--- config.mk ---
export PLATFORM = asap7
export DESIGN_NAME = pipe_stage_reg
export DESIGN_NICKNAME = d
export VERILOG_FILES = /design/src/rtl/pipe_stage_reg.sv
export SDC_FILE = /design/constraint.sdc
export NUM_CORES = 1
export LEC_CHECK = 0
export BUFFER_PORTS_ARGS = -buffer_cell BUFx4_ASAP7_75t_R
export CAP_MARGIN = 20
export CORE_MARGIN = 1
export CORE_UTILIZATION = 40
export CORNER = TC
export CTS_BUF_LIST = BUFx4_ASAP7_75t_R BUFx8_ASAP7_75t_R
export DETAILED_ROUTE_END_ITERATION = 10
export HOLD_SLACK_MARGIN = 12.0
export PLACE_DENSITY = 0.62
export SLEW_MARGIN = 30
export SYNTH_ARGS = -nofsm -noshare
export SYNTH_HDL_FRONTEND = slang
export SYNTH_SLANG_ARGS = --single-unit
export TNS_END_PERCENT = 100
--- constraint.sdc ---
# times in ps, capacitances in fF
create_clock -name clk -period 330 [get_ports clk]
set_input_delay 66 -clock clk [delete_from_list [all_inputs] [get_ports clk]]
set_output_delay 66 -clock clk [all_outputs]
set_load 1 [all_outputs]
--- src/rtl/pipe_stage_reg.sv ---
// ---------------------------------------------------------------------------
// pipe_stage_reg
//
// Purpose:
//   Pipeline boundary register with a valid/ready handshake. It carries a
//   datapath payload and a control payload between two pipeline stages. It
//   supports downstream stalls (out_ready low) and branch/jump kills (flush).
//   The control payload is always zero while no beat is presented, so a
//   bubble can never carry a stray write enable into the next stage.
//
//   SKID = 1 : two storage entries (main + skid). in_ready is registered, so
//              the upstream stage never sees a combinational path from
//              out_ready.
//   SKID = 0 : one storage entry. in_ready is combinational
//              (!out_valid || out_ready).
//
// Parameters:
//   DATA_W    width of the datapath payload
//   CTRL_W    width of the control payload
//   SKID      1 = two-entry skid buffer, 0 = single entry
//
// Ports:
//   clk        in   1        clock, all state changes on the rising edge
//   rst_n      in   1        synchronous active-low reset
//   in_valid   in   1        upstream beat valid
//   in_ready   out  1        stage can accept a beat
//   in_data    in   DATA_W   upstream datapath payload
//   in_ctrl    in   CTRL_W   upstream control payload
//   flush      in   1        synchronous kill of held and incoming beats
//   out_valid  out  1        beat available to downstream
//   out_ready  in   1        downstream accepts (low = stall)
//   out_data   out  DATA_W   datapath payload
//   out_ctrl   out  CTRL_W   control payload, zero whenever out_valid = 0
//   occupancy  out  2        number of held beats (0..2)
// ---------------------------------------------------------------------------
module pipe_stage_reg #(
    parameter int DATA_W = 32,
    parameter int CTRL_W = 16,
    parameter bit SKID   = 1'b1
) (
    input  logic              clk,
    input  logic              rst_n,
    input  logic              in_valid,
    output logic              in_ready,
    input  logic [DATA_W-1:0] in_data,
    input  logic [CTRL_W-1:0] in_ctrl,
    input  logic              flush,
    output logic              out_valid,
    input  logic              out_ready,
    output logic [DATA_W-1:0] out_data,
    output logic [CTRL_W-1:0] out_ctrl,
    output logic [1:0]        occupancy
);

    // Number of held beats: EMPTY holds none, ONE holds the main entry,
    // TWO holds main plus skid (reachable only when SKID = 1).
    typedef enum logic [1:0] {
        EMPTY = 2'd0,
        ONE   = 2'd1,
        TWO   = 2'd2
    } state_t;

    state_t            state;
    state_t            state_next;

    logic              out_valid_q;
    logic              in_ready_q;
    logic [1:0]        occupancy_q;
    logic [DATA_W-1:0] main_data;
    logic [CTRL_W-1:0] main_ctrl;
    logic [DATA_W-1:0] skid_data;
    logic [CTRL_W-1:0] skid_ctrl;

    logic              accept;
    logic              issue;

    // With the skid buffer the ready flag comes straight from a flop; without
    // it, a full stage can only take a new beat when the held one leaves in
    // the same cycle.
    assign in_ready = SKID ? in_ready_q : (!out_valid_q || out_ready);

    assign accept = in_valid && in_ready;
    assign issue  = out_valid_q && out_ready;

    assign out_valid = out_valid_q;
    assign out_data  = main_data;
    assign out_ctrl  = main_ctrl;
    assign occupancy = occupancy_q;

    // Next-state decode. TWO is only entered when a beat arrives while the
    // held one stalls; with SKID = 0 in_ready is low in that situation, so
    // the single-entry variant never gets there. Flush overrides everything
    // except reset, which is handled in the register block.
    always_comb begin
        state_next = state;
        case (state)
            EMPTY: begin
                if (accept) begin
                    state_next = ONE;
                end
            end
            ONE: begin
                if (accept && !issue) begin
                    state_next = TWO;
                end else if (!accept && issue) begin
                    state_next = EMPTY;
                end
            end
            TWO: begin
                if (issue) begin
                    state_next = ONE;
                end
            end
            default: begin
                state_next = EMPTY;
            end
        endcase
        if (flush) begin
            state_next = EMPTY;
        end
    end

    // State and payload registers. The main entry always drives the outputs;
    // the skid entry holds the beat that arrived while main was stalled, and
    // moves into main on the next issue, which keeps the stream in FIFO
    // order. Every path into EMPTY zeroes the control payload so a bubble
    // never carries live enables; the data payload is left as is.
    always_ff @(posedge clk) begin
        if (!rst_n) begin
            state       <= EMPTY;
            out_valid_q <= 1'b0;
            in_ready_q  <= 1'b1;
            occupancy_q <= 2'd0;
            main_data   <= '0;
            main_ctrl   <= '0;
            skid_data   <= '0;
            skid_ctrl   <= '0;
        end else begin
            state       <= state_next;
            out_valid_q <= (state_next != EMPTY);
            in_ready_q  <= (state_next != TWO);
            case (state_next)
                ONE:     occupancy_q <= 2'd1;
                TWO:     occupancy_q <= 2'd2;
                default: occupancy_q <= 2'd0;
            endcase

            if (flush) begin
                main_ctrl <= '0;
                skid_data <= '0;
                skid_ctrl <= '0;
            end else begin
                case (state)
                    EMPTY: begin
                        if (accept) begin
                            main_data <= in_data;
                            main_ctrl <= in_ctrl;
                        end
                    end
                    ONE: begin
                        if (accept && issue) begin
                            main_data <= in_data;
                            main_ctrl <= in_ctrl;
                        end else if (accept) begin
                            if (SKID) begin
                                skid_data <= in_data;
                                skid_ctrl <= in_ctrl;
                            end
                        end else if (issue) begin
                            main_ctrl <= '0;
                        end
                    end
                    TWO: begin
                        if (issue) begin
                            main_data <= skid_data;
                            main_ctrl <= skid_ctrl;
                        end
                    end
                    default: begin
                        main_ctrl <= '0;
                    end
                endcase
            end
        end
    end

endmodule

Yosys cells after proc, flatten, opt, wreduce, memory -nomap -nowiden
Index checks and enable logic that the tools add are counted.
W data, S select, Z words.
- logic and storage cells: 52
- output and inout port bits: 52
- register bits after elaboration: 102
- reductions and logical operators: 14
- multiplexer cells: 17
- equal/unequal tests: 10
- bitwise gates (word level): 3
- operator list (kind ; number):
    $mux W32 ; 3
    $pmux W32 S3 ; 1
    $mux W16 ; 5
    $pmux W16 S3 ; 1
    $mux W2 ; 5
    $ne A2 B2 Y1 const B ; 4
    $ne A3 B3 Y1 const B ; 2
    $pmux W2 S3 ; 1
    $logic_and A1 B1 Y1 ; 5
    $reduce_and A5 Y1 ; 1
    $eq A2 B1 Y1 const B ; 2
    $eq A2 B2 Y1 const B ; 2
    $pmux W2 S2 ; 1
    $reduce_and A4 Y1 ; 1
    $not A1 Y1 ; 3
    $reduce_and A3 Y1 ; 1
    $reduce_bool A3 Y1 ; 1
    $logic_not A1 Y1 ; 2
    $logic_not A2 Y1 ; 1
    $reduce_bool A2 Y1 ; 1
    $reduce_or A2 Y1 ; 1

Logic depth before layout (Yosys ltp)
- depth in word-level cells: 9
- mapped depth: 7
- depth with buffers taken out: 5

Worst setup path before layout
OpenSTA, ideal clock, no wires.
- kind: flip-flop to flip-flop
- from: register out_valid_q, in the netlist out_valid
- to: register main_data[15], in the netlist out_data[15]
- stages on the path, launching flop included: 7
- period minus slack after synthesis: 258.9 ps
- arrival time: 241.0 ps
- data required time: 312.1 ps
- path slack: 71.1 ps
- cells stage by stage: DFFHQNx1 -> INVx3 -> AND5x1 -> OA31x2 -> BUFx3 -> OA211x2 -> OA21x2
- cells in the longest elaborated chain, start to end: 4
- RTL lines (item ; line ; RTL):
    start, declared ; 66 ; logic out_valid_q;
    start signal, assigned ; 140 ; out_valid_q <= (state_next != EMPTY);
    $logic_and A1 B1 Y1 (*) ; 83 ; assign issue = out_valid_q && out_ready;
    $logic_and A1 B1 Y1 ; 161 ; if (accept && issue) begin
    $ne A2 B2 Y1 (no line) ; n/a ;
    $reduce_and A5 Y1 (no line) (*) ; n/a ;
    end signal, assigned ; 156 ; main_data <= in_data;
    end signal, assigned ; 162 ; main_data <= in_data;
    end signal, assigned ; 175 ; main_data <= skid_data;
    end, declared ; 69 ; logic [DATA_W-1:0] main_data;
Every way passes the cells marked *; elsewhere a longest branch is shown, timed or not.
A chain may end at the register's enable or synchronous reset.

Worst setup path in the final report
- from: register state[1]
- to: register main_data[8], in the netlist out_data[8]
- cells in the longest elaborated chain, start to end: 3
- RTL lines (item ; line ; RTL):
    start, declared ; 63 ; state_t state;
    start signal, assigned ; 139 ; state <= state_next;
    $eq A2 B1 Y1 (tied with other cells) ; 153 ; case (state)
    $ne A2 B2 Y1 (no line) / $reduce_bool A3 Y1 (equally long branches) ; n/a ;
    $reduce_and A5 Y1 (no line) ; n/a ;
Parallel ways exist; a longest one is shown, timed or not.

==> results by group <==
Run status
  – Status: finished clean

Layout
  – Fill count: 850
  – Fin area: 78.99 sq um
  – Share of layout cells above drive strength 1: a little under half
  – Synth-to-Final Area Change: 19.50%
  – Diodes inserted: 0
  – # nets final: between 600 and 700
  – Finished Layout Cells: between 600 and 700

Power and ir drop
  – Max IR drop VDD: 2356 uV
  – P_leak: around 79 nW
  – Final total power: 686.1 uW
  – Cell area power density: slightly below 9000 nW/um^2

Timing
  – Period Utilization, post-route: 92.18%
  – Final Critical Period: just over 300 ps
  – Min Hold Slack: 34.55 ps
  – Fin. max-slew vios: 0
  – Worst slew pin tran: between 100 and 150 ps
  – Fmax: between 3000 and 4000 MHz
  – Final hold vios: 0
  – Setup violations, final: 0
  – Setup TNS: 0 ps
  – Rel. slew slack: between 60% and 70%
  – RSZ-0062 raised after global routing: no
  – Fin Clk Skew: 4.507 ps

Logic synthesis
  – Mapped Cells: 501
  – Yosys top cell area share: 44.99%
  – Mapped Avg Cell Area: 0.1319 sq um
  – Synth area leader: DFFHQNx1
  – Most frequent cell after synthesis: DFFHQNx1
  – Synth area leaders: DFFHQNx1 45%, OA211x2 17%, NAND2x1 8.5%
  – Synthesized flop and latch total: 102
  – Post-synthesis sequential area ratio: between 40% and 50%
  – Net count after synthesis: between 500 and 600
  – Asr flop ratio synth: 0%
  – Post-Syn Area: 66.11 sq um
  – Most used DFF post-synth: DFFHQNx1
  – Yosys warns: 1
  – Top cells by count, synth: 102 x DFFHQNx1, 99 x OA211x2, 71 x INVx1, 64 x NAND2x1
  – Post-synth cell types: 26

Setup path
  – CP endpoint kind: register
  – WP data arrival: around 360 ps
  – Req. time, crit path: 384 ps
  – Crit path kind: reg -> reg
  – CP max FO: 39
  – Worst Reg2Reg Path Length in Cells: 6
  – Flop2flop setup slack: approximately 26 ps
  – Setup crit start kind: register
  – Endpoint of the worst register-to-register path: out_data[8]$_SDFFE_PN0P_
  – Reg2reg start: state[1]$_SDFF_PN0_

Min path
  – Min-Delay Endpoint: skid_ctrl[14]$_SDFFE_PP0P_
  – Hold path cells: 2
  – Hold_sp: in_ctrl[14]
  – Hold Path Class: in -> reg

Floorplanning
  – Core area: around 160 sq um
  – I/O pin cnt: 105
  – Chip Height: about 15 um
  – Row count: between 40 and 50
  – Die width: ~15 um
  – Die ar.: ~220 sq um
  – Initial Util: 40.70%

Drt
  – Detailed Route WL: about 1300 um
  – Initial DRC count: 168
  – Vias: between 4000 and 5000
  – DR pass1 iterations: 4
  – Drt wl/cell: approximately 1.9 um
  – Vias/cell: between 6 and 7
  – Remaining DRCs: 0
  – Routed Antenna Nets: 0

Global routing
  – Grt ovf: 0
  – Total GRT Usage: 7.322%
  – Largest net degree at the start of global routing: 53
  – Vias in the first global route: ~4500
  – First-pass GRT wire length: between 2000 and 2500 um

Clock network
  – PostCTS Resize Cnt: 0
  – Clk buf depth: 2
  – Hold buffer count at cts: 0
  – Post-CTS setup buffer count: 0
  – Clk Latency, worst-skew pair: between 60 and 70 ps
  – Clk sinks: between 100 and 150
  – H-tree lvl count: 3
  – Reg clk slew, reported paths: 30 ps
  – CTS root buf: BUFx4
  – CTS Buf Count: 9
  – CTS tree: done

Place
  – Input/output buffers: around 100
  – Post-DP HPWL: 886.1 um
  – Gp weighted congestion: 0.5192
  – Area after DPL: ~78 sq um
  – Post-Place Cells: between 600 and 700

Flow run
  – MaxCap Viol Count: 0
-- kinds of logic (layout without fill, tap and decap cells) --
kind of cell	after synthesis	after routing	synth area share, %
xor+xnor	1	1	0.2426
compound gates	172	172	29.75
flops	102	102	44.99
simple gates	112	112	15.02
buf+inv	114	204	9.991
-- sequential cells by signal, summed over array words and instances, names as in the netlist --
register and flops:
out_data 32, skid_data 32, out_ctrl 16, skid_ctrl 16
occupancy 2, state 2, in_ready 1, out_valid 1
-- cell type report --
cell class | count | area, sq um | area share, %
clock buffer | 10 | 1.021 | 1.292
inverter | 74 | 3.295 | 4.171
tap | 94 | 2.741 | 3.470
clock inverter | 4 | 0.3062 | 0.3876
multi-input combinational | 285 | 29.76 | 37.67
timing repair buffer | 116 | 12.13 | 15.36
sequential | 102 | 29.74 | 37.65
-- worst max-delay path by stage --
stage	start	end	slack, ps	cells past startpoint
finish	state[1]$_SDFF_PN0_	out_data[8]$_SDFFE_PN0P_	26	6
global route	state[1]$_SDFF_PN0_	out_data[7]$_SDFFE_PN0P_	17	6
global placement	out_ready	out_ctrl[12]$_SDFFE_PP0P_	29	6
CTS	state[1]$_SDFF_PN0_	out_data[7]$_SDFFE_PN0P_	33	6
floorplan	out_valid$_SDFF_PN0_	out_data[15]$_SDFFE_PN0P_	71	6
detailed placement	out_ready	out_ctrl[13]$_SDFFE_PP0P_	25	6
-- cells in the final DEF (no fill, tap or decap) --
cell type	Yosys	layout
OA211x2	99	99
DFFHQNx1	102	102
NAND2x1	64	64
OA31x2	1	1
OA21x2	36	36
XNOR2x2	1	1
BUFx6f	2	6
OR3x1	2	2
BUFx10	0	1
AND2x2	3	3
INVx1	71	71
INVx3	1	4
INVx2	2	2
AND5x1	1	1
NOR2x1	36	36
AO22x1	1	1
AND4x1	3	3
OR2x2	1	1
AND3x1	1	1
OAI22x1	1	1
AO221x1	16	16
BUFx4	0	114
NAND2x2	1	1
INVx4	0	1
AO32x2	1	1
BUFx3	8	5
AO21x1	17	17
-- metrics by stage --
| stage | worst slack, ps | util, % |
|---|---|---|
| final | 25.82 | 48.64 |
| after floorplan | 71.06 | - |
| after global placement | 28.78 | 47.82 |
| after global routing | 17.35 | 48.64 |
| after CTS | 32.72 | 48.64 |
| after detailed placement | 24.87 | 47.82 |
-- critical path: stages, from the launching register on --
cell and delay (ps):
DFFHQNx1 81, INVx1 32, AND4x1 37, OA31x2 32
BUFx6f 31, OA211x2 40, OA21x2 21
-- routing by layer --
layer	part of all wire [%]	track usage [%]	up-vias	wire length [um]
M7	0	0	-	0
M6	0	0	0	0
M5	3.5	2.660	0	46
M4	9.0	2.909	62	118
M3	46	13.60	260	608
M2	41	16.76	2486	540
M1	-	-	1884	-
-- report_power, final --
| group | internal (mW) | switching (mW) |
|---|---|---|
| registers | 0.383 | 0.00827 |
| clock network | 0.0601 | 0.119 |
| logic | 0.0655 | 0.0509 |
| total | 0.508 | 0.178 |
Power figures use the tool's default switching activity.
